The PDK used here is ASAP7 with modified .lib files: the timing, capacitance and power values were changed, while the .lef, .gds and wire RC files are unchanged. All results below are for the modified .lib, and differ from what the original PDK gives.

$ cat config.mk
export PLATFORM = asap7
export DESIGN_NAME = ram_arbiter
export DESIGN_NICKNAME = d
export VERILOG_FILES = /design/src/rtl/ram_arbiter.sv
export SDC_FILE = /design/constraint.sdc
export NUM_CORES = 1
export LEC_CHECK = 0
export BC_NLDM_LIB_FILES = /design/modified/asap7sc7p5t_AO_RVT_FF_nldm_211120.lib /design/modified/asap7sc7p5t_INVBUF_RVT_FF_nldm_220122.lib /design/modified/asap7sc7p5t_OA_RVT_FF_nldm_211120.lib /design/modified/asap7sc7p5t_SIMPLE_RVT_FF_nldm_211120.lib /design/modified/asap7sc7p5t_SEQ_RVT_FF_nldm_220123.lib
export BUFFER_PORTS_ARGS = -buffer_cell BUFx4_ASAP7_75t_R
export CAP_MARGIN = 20
export CORE_UTILIZATION = 40
export CORNER = BC
export CTS_BUF_LIST = BUFx8_ASAP7_75t_R
export DETAILED_ROUTE_END_ITERATION = 8
export GPL_ROUTABILITY_DRIVEN = 1
export HOLD_SLACK_MARGIN = 5.0
export PLACE_DENSITY = 0.88
export RECOVER_POWER = 100
export SYNTH_ARGS = -nofsm -noshare
export SYNTH_HDL_FRONTEND = slang
export SYNTH_SLANG_ARGS = --single-unit
$ cat constraint.sdc
# times in ps, capacitances in fF
create_clock -name clk -period 840 [get_ports clk]
set_clock_uncertainty 20 [all_clocks]
set_input_delay 126 -clock clk [delete_from_list [all_inputs] [get_ports clk]]
set_output_delay 126 -clock clk [all_outputs]
set_load 2 [all_outputs]
$ cat src/rtl/ram_arbiter.sv
// ----------------------------------------------------------------------------
// ram_arbiter
//   Two-requester round-robin arbiter in front of a single simple dual-address
//   RAM. Each requester issues reads or writes over a valid/ready handshake.
//   At most one RAM access is made per cycle. Read data comes back one cycle
//   after the transfer, together with a one-cycle response pulse.
//
//   Optional feature (macro RAM_ARB_CLEAR_EN):
//     When the macro is defined, every reset starts a sweep that writes zero
//     to all `depth` RAM entries. No request is accepted during the sweep, and
//     `busy` is high while it runs. When the macro is undefined there is no
//     sweep: `busy` is tied low and requests are accepted in the first cycle
//     after reset.
//
// Ports
//   clk, rst                 single clock; synchronous active-high reset
//   reqNValid/Write/Addr/WrData   command from requester N (N = 0, 1)
//   reqNReady                accept strobe, combinational from the valids
//   rspNValid / rspNData     read response pulse and its data
//   wrEn/wrData/wrAdress     RAM write port
//   rdEn/rdAdress/rdData     RAM read port (rdData registered inside the RAM)
//   busy                     clear sweep in progress
// ----------------------------------------------------------------------------
module ram_arbiter #(
    parameter  int width = 8,
    parameter  int depth = 16,
    localparam int AW    = $clog2(depth)
) (
    input  logic             clk,
    input  logic             rst,
    input  logic             req0Valid,
    input  logic             req0Write,
    input  logic [AW-1:0]    req0Addr,
    input  logic [width-1:0] req0WrData,
    output logic             req0Ready,
    input  logic             req1Valid,
    input  logic             req1Write,
    input  logic [AW-1:0]    req1Addr,
    input  logic [width-1:0] req1WrData,
    output logic             req1Ready,
    output logic             rsp0Valid,
    output logic [width-1:0] rsp0Data,
    output logic             rsp1Valid,
    output logic [width-1:0] rsp1Data,
    output logic             wrEn,
    output logic [width-1:0] wrData,
    output logic [AW-1:0]    wrAdress,
    output logic             rdEn,
    output logic [AW-1:0]    rdAdress,
    input  logic [width-1:0] rdData,
    output logic             busy
);

    logic             w_clearing;   // sweep write this cycle
    logic             w_serve;      // arbitration allowed this cycle
    logic [AW-1:0]    w_clr_addr;
    logic             w_gnt;        // 0 = requester 0 selected, 1 = requester 1
    logic             w_xfer;
    logic             w_cmd_write;
    logic [AW-1:0]    w_cmd_addr;
    logic [width-1:0] w_cmd_data;

    logic             r_last_grant;
    logic             r_rsp0_valid;
    logic             r_rsp1_valid;

`ifdef RAM_ARB_CLEAR_EN
    typedef enum logic {S_CLEAR, S_SERVE} state_t;

    state_t        r_state;
    state_t        w_state_next;
    logic [AW-1:0] r_clr_cnt;

    // State register and sweep address counter
    always_ff @(posedge clk) begin
        if (rst) begin
            r_state   <= S_CLEAR;
            r_clr_cnt <= '0;
        end else begin
            r_state <= w_state_next;
            if (r_state == S_CLEAR) begin
                if (r_clr_cnt == AW'(depth - 1)) begin
                    r_clr_cnt <= '0;
                end else begin
                    r_clr_cnt <= r_clr_cnt + 1'b1;
                end
            end
        end
    end

    // Next-state logic: leave the sweep after the write to the last entry
    always_comb begin
        w_state_next = r_state;
        case (r_state)
            S_CLEAR: if (r_clr_cnt == AW'(depth - 1)) w_state_next = S_SERVE;
            S_SERVE: w_state_next = S_SERVE;
            default: w_state_next = S_SERVE;
        endcase
    end

    // The state register may hold any value while rst is high, so every
    // state-derived strobe is masked by rst.
    assign w_clearing = (r_state == S_CLEAR) & ~rst;
    assign w_serve    = (r_state == S_SERVE) & ~rst;
    assign w_clr_addr = r_clr_cnt;
`else
    assign w_clearing = 1'b0;
    assign w_serve    = ~rst;
    assign w_clr_addr = '0;
`endif

    // Round robin: on a tie pick the requester that did not win last time.
    assign w_gnt     = (req0Valid & req1Valid) ? ~r_last_grant : req1Valid;
    assign req0Ready = w_serve & req0Valid & ~w_gnt;
    assign req1Ready = w_serve & req1Valid &  w_gnt;
    assign w_xfer    = req0Ready | req1Ready;

    assign w_cmd_write = w_gnt ? req1Write  : req0Write;
    assign w_cmd_addr  = w_gnt ? req1Addr   : req0Addr;
    assign w_cmd_data  = w_gnt ? req1WrData : req0WrData;

    // Output logic: RAM command from the sweep or from the granted request
    always_comb begin
        wrEn     = 1'b0;
        wrData   = '0;
        wrAdress = '0;
        rdEn     = 1'b0;
        rdAdress = '0;
        if (w_clearing) begin
            wrEn     = 1'b1;
            wrAdress = w_clr_addr;
        end else if (w_xfer) begin
            if (w_cmd_write) begin
                wrEn     = 1'b1;
                wrAdress = w_cmd_addr;
                wrData   = w_cmd_data;
            end else begin
                rdEn     = 1'b1;
                rdAdress = w_cmd_addr;
            end
        end
    end

    // Grant history and read-response tracking
    always_ff @(posedge clk) begin
        if (rst) begin
            r_last_grant <= 1'b1;
            r_rsp0_valid <= 1'b0;
            r_rsp1_valid <= 1'b0;
        end else begin
            if (w_xfer) begin
                r_last_grant <= w_gnt;
            end
            r_rsp0_valid <= req0Ready & ~req0Write;
            r_rsp1_valid <= req1Ready & ~req1Write;
        end
    end

    // A response still pending when reset arrives is dropped immediately.
    assign rsp0Valid = r_rsp0_valid & ~rst;
    assign rsp1Valid = r_rsp1_valid & ~rst;
    assign rsp0Data  = rdData;
    assign rsp1Data  = rdData;
    assign busy      = w_clearing;

endmodule

$ cat asap7_excerpts/config.mk
# Some lines of asap7/config.mk
# The design's config.mk overrides what is set with ?=.
export DONT_USE_CELLS          = *x1p*_ASAP7* *xp*_ASAP7*
export DONT_USE_CELLS          += SDF* ICG*
export MIN_ROUTING_LAYER       ?= M2
export MIN_CLK_ROUTING_LAYER   ?= M4
export MAX_ROUTING_LAYER       ?= M7
$ cat asap7_excerpts/tech.lef
# Some lines of asap7/lef/asap7_tech_1x_201209.lef
LAYER M1
  TYPE ROUTING ;
  DIRECTION VERTICAL ;
  PITCH 0.036 ;
  WIDTH 0.018 ;
END M1
LAYER M2
  TYPE ROUTING ;
  DIRECTION HORIZONTAL ;
  WIDTH 0.018 ;
  PITCH 0.045 0.036 ;
END M2
LAYER M3
  TYPE ROUTING ;
  DIRECTION VERTICAL ;
  PITCH 0.036 ;
  WIDTH 0.018 ;
END M3
LAYER M4
  TYPE ROUTING ;
  DIRECTION HORIZONTAL ;
  PITCH 0.048 ;
  WIDTH 0.024 ;
END M4
LAYER M5
  TYPE ROUTING ;
  DIRECTION VERTICAL ;
  PITCH 0.048 ;
  WIDTH 0.024 ;
END M5
LAYER M6
  TYPE ROUTING ;
  DIRECTION HORIZONTAL ;
  PITCH 0.064 ;
  WIDTH 0.032 ;
END M6
LAYER M7
  TYPE ROUTING ;
  DIRECTION VERTICAL ;
  PITCH 0.064 ;
  WIDTH 0.032 ;
  TYPE ROUTING ;
  DIRECTION VERTICAL ;
END M7
# Some lines of asap7/lef/asap7sc7p5t_28_R_1x_220121a.lef
SITE asap7sc7p5t
  CLASS CORE ;
  SIZE 0.054 BY 0.270 ;
END asap7sc7p5t
$ cat asap7_excerpts/setRC.tcl
# Some lines of asap7/setRC.tcl
# kohm/um and fF/um, for estimates until the routed wires are extracted.
set_layer_rc -layer M2 -resistance 4.62311E-02 -capacitance 1.84542E-01
set_layer_rc -layer M3 -resistance 3.63251E-02 -capacitance 1.53955E-01
set_layer_rc -layer M4 -resistance 2.03083E-02 -capacitance 1.89434E-01
set_layer_rc -layer M5 -resistance 1.93005E-02 -capacitance 1.71593E-01
set_layer_rc -layer M6 -resistance 1.18619E-02 -capacitance 1.76146E-01
set_layer_rc -layer M7 -resistance 1.25311E-02 -capacitance 1.47030E-01
set_wire_rc -signal -resistance 3.23151E-02 -capacitance 1.73323E-01
set_wire_rc -clock -resistance 5.13971E-02 -capacitance 1.44549E-01
$ cat asap7_excerpts/modified/cells.lib
/* modified .lib: these are not the original PDK's values */
/* An excerpt, not the whole library; the values are the modified ones that the flow read. Cells:
   for some kinds of gate, the type with the most instances after synthesis (run 1). Some cells of
   the worst setup path after synthesis (run 1) are included. Delay tables are given for some arcs
   of that path, cut to the rows and columns near its slews and loads. Where several tables fit an
   arc's edges, the slowest sets its delay; tables that set no delay on this path are left out. The
   other tables are samples, cut to their first index points. Units and nominal conditions, the same
   in each file, are given once. Everything else is left out. */
/* /design/modified/asap7sc7p5t_AO_RVT_FF_nldm_211120.lib (modified) */
library (asap7sc7p5t_AO_RVT_FF_nldm_211120) {
  delay_model : table_lookup;
  capacitive_load_unit (1,ff);
  leakage_power_unit : "1pW";
  time_unit : "1ps";
  voltage_unit : "1V";
  input_threshold_pct_fall : 50;
  input_threshold_pct_rise : 50;
  nom_voltage : 0.77;
  output_threshold_pct_fall : 50;
  output_threshold_pct_rise : 50;
  slew_lower_threshold_pct_fall : 10;
  slew_lower_threshold_pct_rise : 10;
  slew_upper_threshold_pct_fall : 90;
  slew_upper_threshold_pct_rise : 90;
  lu_table_template (delay_template_7x7_x1) {
    variable_1 : input_net_transition;
    variable_2 : total_output_net_capacitance;
  }
  cell (AO21x1_ASAP7_75t_R) {
    area : 0.08748;
    leakage_power () {
      value : 75.4539;
    }
    pin (Y) {
      direction : output;
      function : "(A1 * A2) + (B)";
    }
    pin (A1) {
      direction : input;
      capacitance : 0.483606;
    }
    pin (A2) {
      direction : input;
      capacitance : 0.494655;
    }
    pin (B) {
      direction : input;
      capacitance : 0.494881;
    }
  }
  cell (AO21x2_ASAP7_75t_R) {
    area : 0.10206;
    pin (Y) {
      direction : output;
      function : "(A1 * A2) + (B)";
      timing () {
        related_pin : "B";
        timing_sense : positive_unate;
        timing_type : combinational;
        when : "(!A1 * A2)";
        cell_rise (delay_template_7x7_x1) {
          index_1 ("5, 10, 20");
          index_2 ("1.44, 2.88, 5.76");
          values ( \
            "13.4776, 16.0576, 20.682", \
            "15.2716, 17.8494, 22.4769", \
            "18.2131, 20.8224, 25.4646" \
          );
        }
      }
    }
    pin (A1) {
      direction : input;
      capacitance : 0.483315;
    }
    pin (A2) {
      direction : input;
      capacitance : 0.495735;
    }
    pin (B) {
      direction : input;
      capacitance : 0.495933;
    }
  }
}
/* /design/modified/asap7sc7p5t_INVBUF_RVT_FF_nldm_220122.lib (modified) */
library (asap7sc7p5t_INVBUF_RVT_FF_nldm_211120) {
  lu_table_template (delay_template_7x7_x1) {
    variable_1 : input_net_transition;
    variable_2 : total_output_net_capacitance;
  }
  power_lut_template (power_template_7x7_x1) {
    variable_1 : input_transition_time;
    variable_2 : total_output_net_capacitance;
  }
  cell (BUFx12f_ASAP7_75t_R) {
    area : 0.26244;
    pin (Y) {
      direction : output;
      function : "A";
      timing () {
        related_pin : "A";
        timing_sense : positive_unate;
        timing_type : combinational;
        cell_rise (delay_template_7x7_x1) {
          index_1 ("5, 10, 20");
          index_2 ("5.76, 11.52, 23.04");
          values ( \
            "22.9505, 26.5764, 32.8454", \
            "25.9157, 29.5335, 35.7971", \
            "30.7677, 34.4273, 40.7174" \
          );
        }
      }
    }
    pin (A) {
      direction : input;
      capacitance : 2.23751;
    }
  }
  cell (BUFx2_ASAP7_75t_R) {
    area : 0.0729;
    leakage_power () {
      value : 74.8016;
    }
    pin (Y) {
      direction : output;
      function : "A";
      internal_power () {
        related_pin : "A";
        rise_power (power_template_7x7_x1) {
          index_1 ("5, 10, 20");
          index_2 ("1.44, 2.88, 5.76");
          values ( \
            "0.274875, 0.287419, 0.300732", \
            "0.266647, 0.27757, 0.290244", \
            "0.259661, 0.267292, 0.274082" \
          );
        }
      }
    }
    pin (A) {
      direction : input;
      capacitance : 0.496256;
    }
  }
  cell (BUFx6f_ASAP7_75t_R) {
    area : 0.1458;
    pin (Y) {
      direction : output;
      function : "A";
      timing () {
        related_pin : "A";
        timing_sense : positive_unate;
        timing_type : combinational;
        cell_rise (delay_template_7x7_x1) {
          index_1 ("20, 40");
          index_2 ("2.88, 5.76");
          values ( \
            "29.8163, 33.1502", \
            "36.589, 40.0163" \
          );
        }
        cell_fall (delay_template_7x7_x1) {
          index_1 ("5, 10");
          index_2 ("2.88, 5.76");
          values ( \
            "22.7411, 25.9213", \
            "26.0619, 29.219" \
          );
        }
      }
    }
    pin (A) {
      direction : input;
      capacitance : 1.14652;
    }
  }
  cell (INVx1_ASAP7_75t_R) {
    area : 0.04374;
    leakage_power () {
      value : 32.29;
    }
    pin (Y) {
      direction : output;
      function : "!A";
    }
    pin (A) {
      direction : input;
      capacitance : 0.670042;
    }
  }
  cell (INVx2_ASAP7_75t_R) {
    area : 0.05832;
    pin (Y) {
      direction : output;
      function : "!A";
      timing () {
        related_pin : "A";
        timing_sense : negative_unate;
        timing_type : combinational;
        cell_rise (delay_template_7x7_x1) {
          index_1 ("5, 10, 20");
          index_2 ("1.44, 2.88");
          values ( \
            "7.72803, 10.7995", \
            "9.91837, 13.4762", \
            "13.0491, 17.7954" \
          );
        }
      }
    }
    pin (A) {
      direction : input;
      capacitance : 1.29404;
    }
  }
}
/* /design/modified/asap7sc7p5t_OA_RVT_FF_nldm_211120.lib (modified) */
library (asap7sc7p5t_OA_RVT_FF_nldm_211120) {
  lu_table_template (delay_template_7x7_x1) {
    variable_1 : input_net_transition;
    variable_2 : total_output_net_capacitance;
  }
  power_lut_template (power_template_7x7_x1) {
    variable_1 : input_transition_time;
    variable_2 : total_output_net_capacitance;
  }
  cell (OA21x2_ASAP7_75t_R) {
    area : 0.10206;
    leakage_power () {
      value : 100.634;
    }
    pin (Y) {
      direction : output;
      function : "(A1 * B) + (A2 * B)";
      timing () {
        related_pin : "A1";
        timing_sense : positive_unate;
        timing_type : combinational;
        cell_rise (delay_template_7x7_x1) {
          index_1 ("5, 10, 20");
          index_2 ("1.44, 2.88, 5.76");
          values ( \
            "19.0939, 22.1833, 27.4751", \
            "20.8781, 23.9682, 29.2559", \
            "24.2987, 27.357, 32.6339" \
          );
        }
      }
      internal_power () {
        related_pin : "B";
        when : "(!A1 * A2)";
        rise_power (power_template_7x7_x1) {
          index_1 ("5, 10, 20");
          index_2 ("1.44, 2.88");
          values ( \
            "0.227733, 0.238272", \
            "0.221545, 0.231384", \
            "0.216556, 0.223598" \
          );
        }
      }
    }
    pin (A1) {
      direction : input;
      capacitance : 0.587439;
    }
    pin (A2) {
      direction : input;
      capacitance : 0.616065;
    }
    pin (B) {
      direction : input;
      capacitance : 0.604505;
    }
  }
}
/* /design/modified/asap7sc7p5t_SIMPLE_RVT_FF_nldm_211120.lib (modified) */
library (asap7sc7p5t_SIMPLE_RVT_FF_nldm_250407) {
  lu_table_template (delay_template_7x7) {
    variable_1 : input_net_transition;
    variable_2 : total_output_net_capacitance;
  }
  power_lut_template (power_template_7x7) {
    variable_1 : input_transition_time;
    variable_2 : total_output_net_capacitance;
  }
  cell (AND2x2_ASAP7_75t_R) {
    area : 0.08748;
    cell_leakage_power : 71.2838;
    leakage_power () {
      value : 71.2838;
    }
    pin (Y) {
      direction : output;
      function : "(A * B)";
      internal_power () {
        related_pin : "B";
        rise_power (power_template_7x7) {
          index_1 ("5, 10, 20");
          index_2 ("1.44, 2.88");
          values ( \
            "0.577474, 0.596758", \
            "0.568742, 0.585598", \
            "0.557753, 0.568179" \
          );
        }
      }
    }
    pin (A) {
      direction : input;
      capacitance : 0.424145;
    }
    pin (B) {
      direction : input;
      capacitance : 0.432758;
    }
  }
  cell (AND2x4_ASAP7_75t_R) {
    area : 0.1458;
    pin (Y) {
      direction : output;
      function : "(A * B)";
      timing () {
        related_pin : "B";
        timing_sense : positive_unate;
        timing_type : combinational;
        cell_rise (delay_template_7x7) {
          index_1 ("5, 10, 20");
          index_2 ("2.88, 5.76, 11.52");
          values ( \
            "29.0818, 34.2486, 43.1821", \
            "32.098, 37.2567, 46.19", \
            "37.4349, 42.624, 51.5544" \
          );
        }
      }
    }
    pin (A) {
      direction : input;
      capacitance : 0.846218;
    }
    pin (B) {
      direction : input;
      capacitance : 0.815475;
    }
  }
  cell (AND4x1_ASAP7_75t_R) {
    area : 0.10206;
    pin (Y) {
      direction : output;
      function : "(A * B * C * D)";
      timing () {
        related_pin : "A";
        timing_sense : positive_unate;
        timing_type : combinational;
        cell_rise (delay_template_7x7) {
          index_1 ("5, 10, 20");
          index_2 ("0.72, 1.44");
          values ( \
            "39.401, 45.3736", \
            "41.7972, 47.7671", \
            "47.161, 53.1038" \
          );
        }
      }
    }
    pin (A) {
      direction : input;
      capacitance : 0.493193;
    }
    pin (B) {
      direction : input;
      capacitance : 0.460394;
    }
    pin (C) {
      direction : input;
      capacitance : 0.459083;
    }
    pin (D) {
      direction : input;
      capacitance : 0.472542;
    }
  }
  cell (NAND2x1_ASAP7_75t_R) {
    area : 0.08748;
    cell_leakage_power : 64.2601;
    leakage_power () {
      value : 64.2601;
    }
    pin (Y) {
      direction : output;
      function : "(!A) + (!B)";
      timing () {
        related_pin : "A";
        timing_sense : negative_unate;
        timing_type : combinational;
        cell_rise (delay_template_7x7) {
          index_1 ("5, 10, 20");
          index_2 ("0.72, 1.44, 2.88");
          values ( \
            "9.84877, 12.3916, 17.3346", \
            "11.9304, 14.4884, 19.465", \
            "15.6138, 18.6574, 23.8303" \
          );
        }
      }
    }
    pin (A) {
      direction : input;
      capacitance : 1.19767;
    }
    pin (B) {
      direction : input;
      capacitance : 1.19941;
    }
  }
  cell (NOR2x1_ASAP7_75t_R) {
    area : 0.08748;
    cell_leakage_power : 28.4412;
    leakage_power () {
      value : 28.4412;
    }
    pin (Y) {
      direction : output;
      function : "(!A * !B)";
      timing () {
        related_pin : "A";
        timing_sense : negative_unate;
        timing_type : combinational;
        cell_rise (delay_template_7x7) {
          index_1 ("5, 10, 20");
          index_2 ("0.72, 1.44");
          values ( \
            "11.3263, 14.4797", \
            "13.3608, 16.6148", \
            "15.9818, 19.8615" \
          );
        }
      }
    }
    pin (A) {
      direction : input;
      capacitance : 1.15481;
    }
    pin (B) {
      direction : input;
      capacitance : 1.17044;
    }
  }
  cell (OR2x2_ASAP7_75t_R) {
    area : 0.08748;
    cell_leakage_power : 101.459;
    leakage_power () {
      value : 101.459;
    }
    pin (Y) {
      direction : output;
      function : "(A) + (B)";
      timing () {
        related_pin : "A";
        timing_sense : positive_unate;
        timing_type : combinational;
        cell_rise (delay_template_7x7) {
          index_1 ("5, 10, 20");
          index_2 ("1.44, 2.88");
          values ( \
            "16.9976, 19.8004", \
            "18.8548, 21.6504", \
            "22.3552, 25.1507" \
          );
        }
      }
    }
    pin (A) {
      direction : input;
      capacitance : 0.545413;
    }
    pin (B) {
      direction : input;
      capacitance : 0.54344;
    }
  }
  cell (TIELOx1_ASAP7_75t_R) {
    area : 0.04374;
    cell_leakage_power : 1.11913;
    leakage_power () {
      value : 1.11913;
    }
    pin (L) {
      direction : output;
      function : "0";
    }
  }
}
/* /design/modified/asap7sc7p5t_SEQ_RVT_FF_nldm_220123.lib (modified) */
library (asap7sc7p5t_SEQ_RVT_FF_nldm_220123) {
  lu_table_template (delay_template_7x7) {
    variable_1 : input_net_transition;
    variable_2 : total_output_net_capacitance;
  }
  cell (DFFHQNx1_ASAP7_75t_R) {
    area : 0.2916;
    leakage_power () {
      value : 113.024;
    }
    pin (QN) {
      direction : output;
      function : "IQN";
      timing () {
        related_pin : "CLK";
        timing_sense : non_unate;
        timing_type : rising_edge;
        cell_rise (delay_template_7x7) {
          index_1 ("5, 10, 20");
          index_2 ("0.72, 1.44, 2.88");
          values ( \
            "36.4553, 40.0531, 45.9355", \
            "38.154, 41.7088, 47.598", \
            "40.923, 44.523, 50.4044" \
          );
        }
      }
    }
    pin (CLK) {
      direction : input;
      capacitance : 0.401948;
    }
    pin (D) {
      direction : input;
      capacitance : 0.478439;
    }
    ff (IQN,IQNN) {
      clocked_on : "CLK";
      next_state : "!D";
    }
  }
}
(results with the modified .lib)
# The excerpt's cells in the synthesized netlist (run 1)
# synth_cells_by_type
lib_cell	count	area_um2
AND2x2	21	1.837
BUFx2	19	1.385
OA21x2	9	0.919
AND2x4	5	0.729
AO21x1	5	0.437
BUFx6f	4	0.583
INVx1	4	0.175
DFFHQNx1	3	0.875
NOR2x1	3	0.262
NAND2x1	2	0.175
BUFx12f	1	0.262
AND4x1	1	0.102
AO21x2	1	0.102
OR2x2	1	0.087
INVx2	1	0.058
TIELOx1	1	0.044
types not in the excerpt (6)	9	1.050
total	90	9.083

# Worst setup path after synthesis (run 1), arc by arc
# Ideal clock, no wire load.
# synth_launch
path_kind	input-to-output
input_arrival_ps	126.0
# synth_arcs
lib_cell	pins	edges	in_slew_ps	output_load_fF	arc_delay_ps	out_arrival_ps
BUFx6f	A to Y	fall to fall	0.0	5.28	22.1	148.1
INVx2	A to Y	fall to rise	15.3	2.25	13.9	162.0
AND4x1	A to Y	rise to rise	16.8	1.15	49.0	211.0
BUFx6f	A to Y	rise to rise	26.9	0.97	29.9	240.9
AO21x2	B to Y	rise to rise	9.9	2.24	16.7	257.6
BUFx12f	A to Y	rise to rise	12.7	5.29	26.9	284.5
AND2x4	B to Y	rise to rise	13.4	2.00	32.3	316.8
# synth_capture
arrival_time_ps	316.8
t_required_ps	694.0
setup_slack_ps	377.2

(results with the modified .lib)
==> results of run 1 <==
[final cells by class]
type	instances	area, µm²
fill	126	8.121
multi-input combinational	56	5.540
timing repair buffer	51	5.205
tap	34	0.9914
sequential	3	0.8748
clock buffer	3	0.5249
inverter	5	0.2187
clock inverter	1	0.04374
tie	1	0.04374
[sequential cells by signal, summed over array words and instances (netlist names)]
signal and flops:
r_last_grant 1, r_rsp1_valid 1, r_rsp0_valid 1
[worst min-delay path, delay by kind of cell (launching register included)]
| family | cells | cell delay [ps] |
|---|---|---|
| AND/OR/NAND/NOR | 2 | 42 |
| flip-flops | 1 | 57 |
[worst max path at each step]
stage	startpoint	endpoint
6_report	req0Valid	wrAdress[2]
5_1_grt	req0Valid	wrAdress[2]
4_1_cts	req0Valid	wrAdress[1]
3_5_place_dp	req0Valid	wrAdress[1]
3_3_place_gp	req0Valid	wrAdress[3]
2_1_floorplan	rst	rdAdress[0]
[power by group]
group          switching (mW)  internal [mW]  leakage, nW  total (mW)
combinational         0.00586         0.0134         7.70      0.0193
sequential           0.000416        0.00573        0.348     0.00615
clock                 0.00290         0.0198        0.409      0.0227
[through the flow]
step,worst slack [ps],hold slack [ps],power [mW]
final,324.2,67.21,0.04808
after global routing,310.5,70.46,0.04952
after CTS,322.0,67.68,0.04862
after detailed placement,322.4,67.56,0.02591
after global placement,326.0,65.84,0.02577
after floorplan,377.2,75.22,0.02095
[per-layer routing]
| layer | vias to the layer above | global-route usage [%] | part of all wire (%) | wire length (µm) |
|---|---|---|---|---|
| M3 | 62 | 10.92 | 39 | 83 |
| M1 | 328 | - | - | - |
| M5 | 9 | 2.463 | 7.0 | 15 |
| M6 | 0 | 0.3003 | 0 | 0 |
| M4 | 35 | 3.080 | 20 | 44 |
| M2 | 348 | 12.76 | 33 | 71 |
| M7 | - | 0 | 0 | 0 |
[cell usage in the layout (no fill, tap or decap), drive strengths merged]
cell	synthesis	final
AO21	6	6
DFFHQN	3	3
AND3	1	1
BUF	25	54
AND2	26	26
OA21	9	9
TIELO	1	1
OAI21	1	1
AO33	1	1
NOR2	3	3
OR2	1	1
NAND2	3	3
OA211	4	4
INV	5	6
AND4	1	1
[kinds of logic (layout without fill, tap and decap cells)]
kind of cell,Yosys count,in the layout
simple gates,35,35
buf+inv,30,60
compound gates,21,21
flops,3,3
other cells,1,1
==> run summary, run 1 <==
outcome: completed
CTS max path bufs: 2
mapped cell area: 9.083 µm²
compound-cell area share of the yosys netlist: 24.08%
Hold Path Stages: 2
R2R Setup Slk: 670 ps
Total Routed Length: 215 µm
adder-cell share of the synthesized area: 0%
Worst path slowest cell: AO33x2
setup_tns: 0 ps
hold_buf cts: 0
vias in the first global route: 825
total CTS buffers: 3
syn nets: 128
Setup crit start kind: input pin
final net count: 159
final hold vios: 0
CP most frequent cell: BUFx4
die width: 6.765 µm
Period minus WS final: 515.8 ps
final core utilization: 62.34%
antenna diode count: 0
Initial DRC Count: 10
max incr delay on CP: 53 ps
most frequent cell after synthesis: AND2x2
Routed wire per std cell: 1.396 µm
final setup fails: 0
Hold EP: r_rsp0_valid$_SDFF_PP0_
Root Driver: BUFx8
clock latency at the later pin of the worst-skew pair: 62 ps
worst min path class: register to register
first-pass GRT wire length: 344 µm
R2R cell count: 2
# IOs: 77
crit path DAT: 370 ps
post-synthesis xor/xnor area fraction: 0%
Cell Area, Placed: 12.96 µm²
synth top area cells: AND2x2, BUFx2, OA21x2
Placed Cells: 150
Hold Crit Start: r_last_grant$_SDFFE_PP1P_
cells along the critical path: BUFx4, INVx1, OA21x2, AO33x2, AND2x2, BUFx4
Ys Warns: 1
largest net degree at the start of global routing: 14
Synth area leader: AND2x2
Required @ worst endpoint: 694 ps
gr ovfl total: 0
vias per inst: 5.078
LEAKAGE: 8.456 nW
#FFs+latches synth: 3
VDD IR-drop max: 1.044 mV
Peak Freq: 1939 MHz
largest family of logic cells by synthesized area: simple AND/OR/NAND/NOR gates
top_reg_cell synth: DFFHQNx1
DR pass1 iterations: 2
post-synth top area share: 20.22%
# H-tree levels: 1
commonest cells in the netlist: AND2x2, BUFx2, OA21x2
# rows: 17
Finished Layout Cells: 154
R2R Path Start: r_last_grant$_SDFFE_PP1P_
Post-DP HPWL: 196.9 µm
Tightest Pin Transition: 66.83 ps
Seq/Total Area, Yosys: 9.631%
CP max FO: 13
setup bufs post-CTS: 0
simple-gate share of the synthesized area: 37.72%
FF-to-FF End: r_rsp0_valid$_SDFF_PP0_
DRT antenna net count: 0
Distinct cells, synth: 22
CTS clk-pin slew, worst paths: 13 ps
Area Growth Syn to Fin: 48.00%
unrepaired setup endpoints after global routing: false
Buffers on Ports: 51
Global Route Usage Sum: 5.977%
die area: 45.77 µm²
cells after synthesis: 90
share of cells above drive strength 1: 80.00%
Die Y: 6.765 µm
crit path buf inv count: 3
WP depth: 6
Initial Utilization: 42.12%
global placement routability congestion: 0.5268
cts repair resizes: 0
DRC: 0
critical path class: input pin to output port
final cell area excluding filler cells: 13.44 µm²
Via Count: 782
Final Max Tran Viols: 0
max cap viols: 0
Sink Count: 3
CTS tree: done
Crit path max-delay family: buffers and inverters
Mapped Avg Cell Area: 0.1009 µm²
asr flop ratio synth: 0%
PD cells: 3577 nW/µm²
CORE AREA: 21.56 µm²
max_slew headroom: 79.11%
CP Capture Type: output port
crit share post-route: 61.40%
No activity file was read; power rests on OpenSTA's default activity.
==> run 2, diff against run 1 <==
ABC_AREA = 1   (was not set)
CORE_UTILIZATION = 38   (was 40)
PLACE_DENSITY = 0.83   (was 0.88)
clock period = 529 ps   (was 840 ps; I/O delays follow)
(results with the modified .lib)
==> run 2 against run 1 <==
Final cell count grew 5.8%. First-iteration DRC count grew 60%. Die area grew 6.3%. Synthesized cell count grew 3.3%. Sequential power grew 51%. Non-clock buffer count grew 1. Synthesized area grew 3.5%.
==> run summary, run 2 <==
largest registers: r_last_grant (1), r_rsp0_valid (1), r_rsp1_valid (1)
die area: 48.64 µm² (+6.3%)
most frequent cells in the layout: BUFx4, NAND2x1, AOI21x1
R2R Path Start: r_last_grant$_SDFFE_PP1P_
Via Count: 844 (+7.9%)
CP max FO: 10 (-3)
WP depth: 7 (+1)
adder-cell share of the synthesized area: 0% (unchanged)
LEAKAGE: 7.464 nW (-12%)
Global Route Usage Sum: 6.154% (+0.18 points)
Required @ worst endpoint: 430 ps (-264 ps)
# rows: 18 (+1)
global placement routability congestion: 0.4943 (-6.2%)
CP Capture Type: output port
crit path buf inv count: 4 (+1)
compound-cell area share of the yosys netlist: 31.63% (+7.6 points)
Die Y: 6.974 µm (+3.1%)
crit path capture: wrData[5]
Total Routed Length: 231 µm (+7.4%)
Post-DP HPWL: 202.2 µm (+2.7%)
unrepaired setup endpoints after global routing: false
vias in the first global route: 837 (+1.5%)
CTS max path bufs: 2 (unchanged)
Crit path max-delay family: buffers and inverters
largest net degree at the start of global routing: 15 (+1)
asr flop ratio synth: 0% (unchanged)
critical path class: input pin to output port
total CTS buffers: 3 (unchanged)
largest family of logic cells by synthesized area: compound AO/OA/AOI/OAI gates
FF-to-FF End: r_last_grant$_SDFFE_PP1P_
max incr delay on CP: 82 ps (+29 ps)
clock latency at the later pin of the worst-skew pair: 62 ps (about the same)
Mapped Avg Cell Area: 0.1011 µm² (+0.19%)
#FFs+latches synth: 3 (unchanged)
Peak Freq: 2217 MHz
hold_buf cts: 0 (unchanged)
final hold vios: 0 (unchanged)
setup bufs post-CTS: 0 (unchanged)
R2R cell count: 4 (+2)
# H-tree levels: 1 (unchanged)
setup_tns: 0 ps (unchanged)
commonest non-fill, non-tap cell in the layout: BUFx4
Tightest Pin Transition: 111.9 ps (+45.09 ps)
most frequent cell after synthesis: NAND2x1
antenna diode count: 0 (unchanged)
Setup crit start kind: input pin
# IOs: 77 (unchanged)
Root Driver: BUFx8
worst min path class: input pin to register
mapped cell area: 9.404 µm² (+3.5%)
cts repair resizes: 0 (unchanged)
Initial Utilization: 39.38% (-2.7 points)
final net count: 166 (+4.4%)
Routed wire per std cell: 1.417 µm (+1.5%)
Buffers on Ports: 51 (unchanged)
CP most frequent cell: BUFx4
PD cells: 5417 nW/µm² (+51%)
first-pass GRT wire length: 390 µm (+13%)
Worst path slowest cell: BUFx2
top_reg_cell synth: DFFHQNx1
DR pass1 iterations: 2 (unchanged)
syn nets: 131 (+2.3%)
VDD IR-drop max: 4.512 mV (+330%)
CORE AREA: 23.88 µm² (+11%)
crit path DAT: 352 ps (-18 ps)
Seq/Total Area, Yosys: 9.302% (-0.33 points)
Initial DRC Count: 16 (+6)
Ys Warns: 1 (unchanged)
die width: 6.974 µm (+3.1%)
max_slew headroom: 65.02% (-14 points)
cells along the critical path: BUFx4, INVx1, AO21x1, BUFx2, NAND2x1, AOI21x1, BUFx4
# fillers: 135 (+7.1%)
simple-gate share of the synthesized area: 31.47% (-6.2 points)
Period minus WS final: 451.0 ps
DRT antenna net count: 0 (unchanged)
CTS tree: done
share of cells above drive strength 1: 45.67% (-34 points)
Synth area leader: NAND2x1
CP startpoint: req1Valid
final core utilization: 59.65% (-2.7 points)
max cap viols: 0 (unchanged)
R2R Setup Slk: 268 ps (-402 ps)
vias per inst: 5.178 (+2.0%)
commonest cells in the netlist: NAND2x1, AOI21x1, BUFx2
outcome: completed
Distinct cells, synth: 16 (-27%)
synth top area cells: NAND2x1, AOI21x1, BUFx2
crit share post-route: 85.26%
DRC: 0 (unchanged)
gr ovfl total: 0 (unchanged)
Final Max Tran Viols: 0 (unchanged)
post-synthesis xor/xnor area fraction: 0% (unchanged)
cells after synthesis: 93 (+3.3%)
final setup fails: 0 (unchanged)
CTS clk-pin slew, worst paths: 13 ps (about the same)
Sink Count: 3 (unchanged)
Area Growth Syn to Fin: 51.47%
post-synth top area share: 26.05% (+5.8 points)
[run 2: power breakdown]
part | total, mW | leakage, nW | switching, mW | internal (mW)
logic | 0.0319 | 6.71 | 0.0143 | 0.0177
registers | 0.00930 | 0.348 | 0.000203 | 0.00909
clock network | 0.0359 | 0.409 | 0.00455 | 0.0314
total | 0.0772 | 7.46 | 0.0190 | 0.0582
[run 2: worst min path at each step]
stage                                          from                        end  cells after the start
after floorplan           r_last_grant$_SDFFE_PP1P_  r_last_grant$_SDFFE_PP1P_                      2
after global placement    r_last_grant$_SDFFE_PP1P_  r_last_grant$_SDFFE_PP1P_                      2
after detailed placement  r_last_grant$_SDFFE_PP1P_  r_last_grant$_SDFFE_PP1P_                      2
after CTS                                 req0Write    r_rsp0_valid$_SDFF_PP0_                      2
after global routing                      req0Write    r_rsp0_valid$_SDFF_PP0_                      2
final                                     req0Write    r_rsp0_valid$_SDFF_PP0_                      2
[run 2: area by class of cell]
cell class                 count  area [µm²]  share of cell area (%)
clock inverter                 1     0.04374                  0.3071
multi-input combinational     58       5.934                   41.66
sequential                     3      0.8748                   6.141
tie                            1     0.04374                  0.3071
clock buffer                   3      0.5249                   3.685
tap                           36       1.050                   7.369
timing repair buffer          52       5.278                   37.05
inverter                       9      0.4957                   3.480
[run 2: cells by family (layout without fill, tap and decap cells)]
family | Yosys count | after routing
compound gates | 25 | 25
simple gates | 33 | 33
flops | 3 | 3
other cells | 1 | 1
buf+inv | 31 | 65
[run 2: metal layers]
layer / wire [µm] / global-route usage (%)
M2: 86 / 14.48
M3: 89 / 9.827
M4: 36 / 2.721
M5: 19 / 3.391
M6: 0 / 0.2632
M7: 0 / 0
[run 2: worst register-to-register path: stages (launching register included)]
cell      delay [ps]
DFFHQNx1          43
INVx1             24
AO21x1            52
BUFx2             82
NAND2x1           27
[run 2: per-stage QoR]
stage | cells | cell area [µm²] | total power [mW] | setup WS (ps) | hold WS (ps)
after floorplan | 93 | 9.404 | 0.03158 | 197.9 | 33.90
after global placement | 159 | 13.69 | 0.04156 | 95.23 | 35.98
after detailed placement | 159 | 13.69 | 0.04175 | 92.47 | 35.18
after CTS | 163 | 14.26 | 0.07772 | 92.18 | 36.08
after global routing | 163 | 14.24 | 0.07914 | 67.56 | 37.80
final | 163 | 14.24 | 0.07717 | 78.00 | 35.82
==> run 3, diff against run 2 <==
CORE_UTILIZATION = 41   (was 38)
PLACE_DENSITY = 0.88   (was 0.83)
clock period = 550 ps   (was 529 ps; I/O delays follow)
(results with the modified .lib)
==> run 3 against run 2 <==
Count of clock-buffer cells in the layout stayed put. Worst setup slack improved by 11 ps. Clock power is 3% lower. Flip-flop and latch count unchanged. Via count is 3.1% lower. Sequential power down 3.8%. Wire length increased by 0.43%. Combinational power down 3%. Critical endpoint is now wrData[7].
==> run summary, run 3 (synthesis gave the netlist of run 2 again) <==
outcome: completed
vias in the first global route: 879 (+5.0%)
# IOs: 77 (unchanged)
max cap viols: 0 (unchanged)
Setup WS post-layout: 89.29 ps (+11.29 ps)
DRT antenna net count: 0 (unchanged)
die area: 46.09 µm² (-5.2%)
CTS tree: done
Setup crit start kind: input pin
gr ovfl total: 0 (unchanged)
routed wl M3: 96 µm (+7.9%)
Hold Path Stages: 2 (unchanged)
Clk pwr share: 46.5% (about the same)
setup bufs post-CTS: 0 (unchanged)
R2R Setup Slk: 284 ps (+16 ps)
R2R Path Start: r_last_grant$_SDFFE_PP1P_
Cell Area, Placed: 13.63 µm² (-0.43%)
final hold vios: 0 (unchanged)
Flop pwr share: 12.0% (about the same)
share of cells above drive strength 1: 45.67% (unchanged)
final setup fails: 0 (unchanged)
Hold EP: r_last_grant$_SDFFE_PP1P_
antenna diode count: 0 (unchanged)
sw frac: 24.84% (+0.21 points)
max_slew headroom: 65.97% (+0.95 points)
Final Max Tran Viols: 0 (unchanged)
vias per inst: 5.081 (-1.9%)
VDD IR-drop max: 4.314 mV (-4.4%)
largest net degree at the start of global routing: 15 (unchanged)
# fillers: 131 (-3.0%)
Routed wire per std cell: 1.441 µm (+1.7%)
critical path class: input pin to output port
total CTS buffers: 3 (unchanged)
Crit path max-delay family: buffers and inverters
CP max FO: 8 (-2)
final total power: 0.07447 mW (-3.5%)
Buffers on Ports: 51 (unchanged)
DRT M2 WL: 67 µm (-22%)
commonest non-fill, non-tap cell in the layout: BUFx4
hold_buf cts: 0 (unchanged)
CORE AREA: 21.81 µm² (-8.7%)
Die Y: 6.789 µm (-2.7%)
NetSw: 0.01850 mW (-2.7%)
DR pass1 iterations: 2 (unchanged)
Post-DP HPWL: 202.7 µm (+0.25%)
Via Count: 818 (-3.1%)
Root Driver: BUFx8
Worst path slowest cell: BUFx2
combinational cell fraction of total power: 41.4% (about the same)
setup_tns: 0 ps (unchanged)
Required @ worst endpoint: 448 ps (+18 ps)
unrepaired setup endpoints after global routing: false
crit path buf inv count: 4 (unchanged)
area occupied by registers: 0.8748 µm² (unchanged)
wire length on M4: 46 µm (+28%)
CTS max path bufs: 2 (unchanged)
crit share post-route: 83.77%
die width: 6.789 µm (-2.7%)
crit path DAT: 358 ps (+7 ps)
CTS clk-pin slew, worst paths: 13 ps (about the same)
CP most frequent cell: BUFx4
cts repair resizes: 0 (unchanged)
Peak Freq: 2171 MHz
Tightest Pin Transition: 108.9 ps (-3.043 ps)
Multi-input gate area: 5.934 µm² (unchanged)
LEAKAGE: 7.464 nW (unchanged)
max incr delay on CP: 82 ps (about the same)
DRC: 0 (unchanged)
FF-to-FF End: r_last_grant$_SDFFE_PP1P_
Hold Crit Start: r_last_grant$_SDFFE_PP1P_
CP Capture Type: output port
PD cells: 5250 nW/µm² (-3.1%)
cells along the critical path: BUFx4, INVx1, AO21x1, BUFx2, NAND2x1, AOI21x1, BUFx4
clock latency at the later pin of the worst-skew pair: 62 ps (about the same)
P_int: 0.05597 mW (-3.8%)
final cell area excluding filler cells: 14.19 µm² (-0.41%)
Area Growth Syn to Fin: 50.85%
Global Route Usage Sum: 6.419% (+0.27 points)
final net count: 166 (unchanged)
R2R cell count: 4 (unchanged)
largest registers: r_last_grant (1), r_rsp0_valid (1), r_rsp1_valid (1)
worst min path class: register to register
Initial DRC Count: 7 (-9)
Period minus WS final: 460.7 ps
global placement routability congestion: 0.4674 (-5.4%)
Total Routed Length: 232 µm (+0.43%)
first-pass GRT wire length: 365 µm (-6.4%)
Initial Utilization: 43.11% (+3.7 points)
# rows: 17 (-1)
Sink Count: 3 (unchanged)
most frequent cells in the layout: BUFx4, NAND2x1, AOI21x1
# H-tree levels: 1 (unchanged)
Place WS: 100.7 ps (+8.259 ps)
==> run 3: stage by stage <==
step | std cells | hold slack (ps) | utilization [%]
6_report | 161 | 37.70 | 65.04
5_1_grt | 161 | 40.93 | 65.04
4_1_cts | 161 | 37.99 | 65.11
3_5_place_dp | 157 | 36.07 | 62.50
3_3_place_gp | 157 | 37.56 | 62.50
2_1_floorplan | 93 | 33.90 | -
==> run 3: power groups by stage <==
stage / Clock, mW / Sequential [mW] / Combinational, mW
6_report: 0.0347 / 0.00895 / 0.0309
5_1_grt: 0.0355 / 0.00898 / 0.0320
4_1_cts: 0.0349 / 0.00896 / 0.0312
3_5_place_dp: 0 / 0.00919 / 0.0311
3_3_place_gp: 0 / 0.00920 / 0.0308
2_1_floorplan: 0 / 0.00918 / 0.0212
==> run 3: tightest hold or removal path, cell delays in order (launching register included) <==
cell and delay (ps):
DFFHQNx1 41, OA21x2 22, NAND2x1 7
==> run 3: area by class of cell <==
type | instances | area share [%]
multi-input combinational | 58 | 41.83
timing repair buffer | 52 | 37.20
tap | 34 | 6.989
sequential | 3 | 6.167
clock buffer | 3 | 3.700
inverter | 9 | 3.494
clock inverter | 1 | 0.3083
tie | 1 | 0.3083
==> run 3: routing by layer <==
layer	global-route usage, %	up-vias	part of all wire [%]
M3	12.15	57	41
M4	4.331	44	20
M6	0.1502	0	0
M2	11.05	373	29
M7	0	-	0
M5	4.138	3	9.5
M1	-	341	-
==> run 3: worst max-delay path by stage <==
| stage | to | slack, ps | start | cells past startpoint |
|---|---|---|---|---|
| 2_1_floorplan | wrData[0] | 213 | req0Valid | 7 |
| 5_1_grt | wrData[5] | 79 | req1Valid | 7 |
| 3_5_place_dp | wrData[7] | 101 | req1Valid | 7 |
| 3_3_place_gp | wrData[4] | 104 | req1Valid | 7 |
| 4_1_cts | wrData[7] | 101 | req1Valid | 7 |
| 6_report | wrData[7] | 89 | req1Valid | 7 |
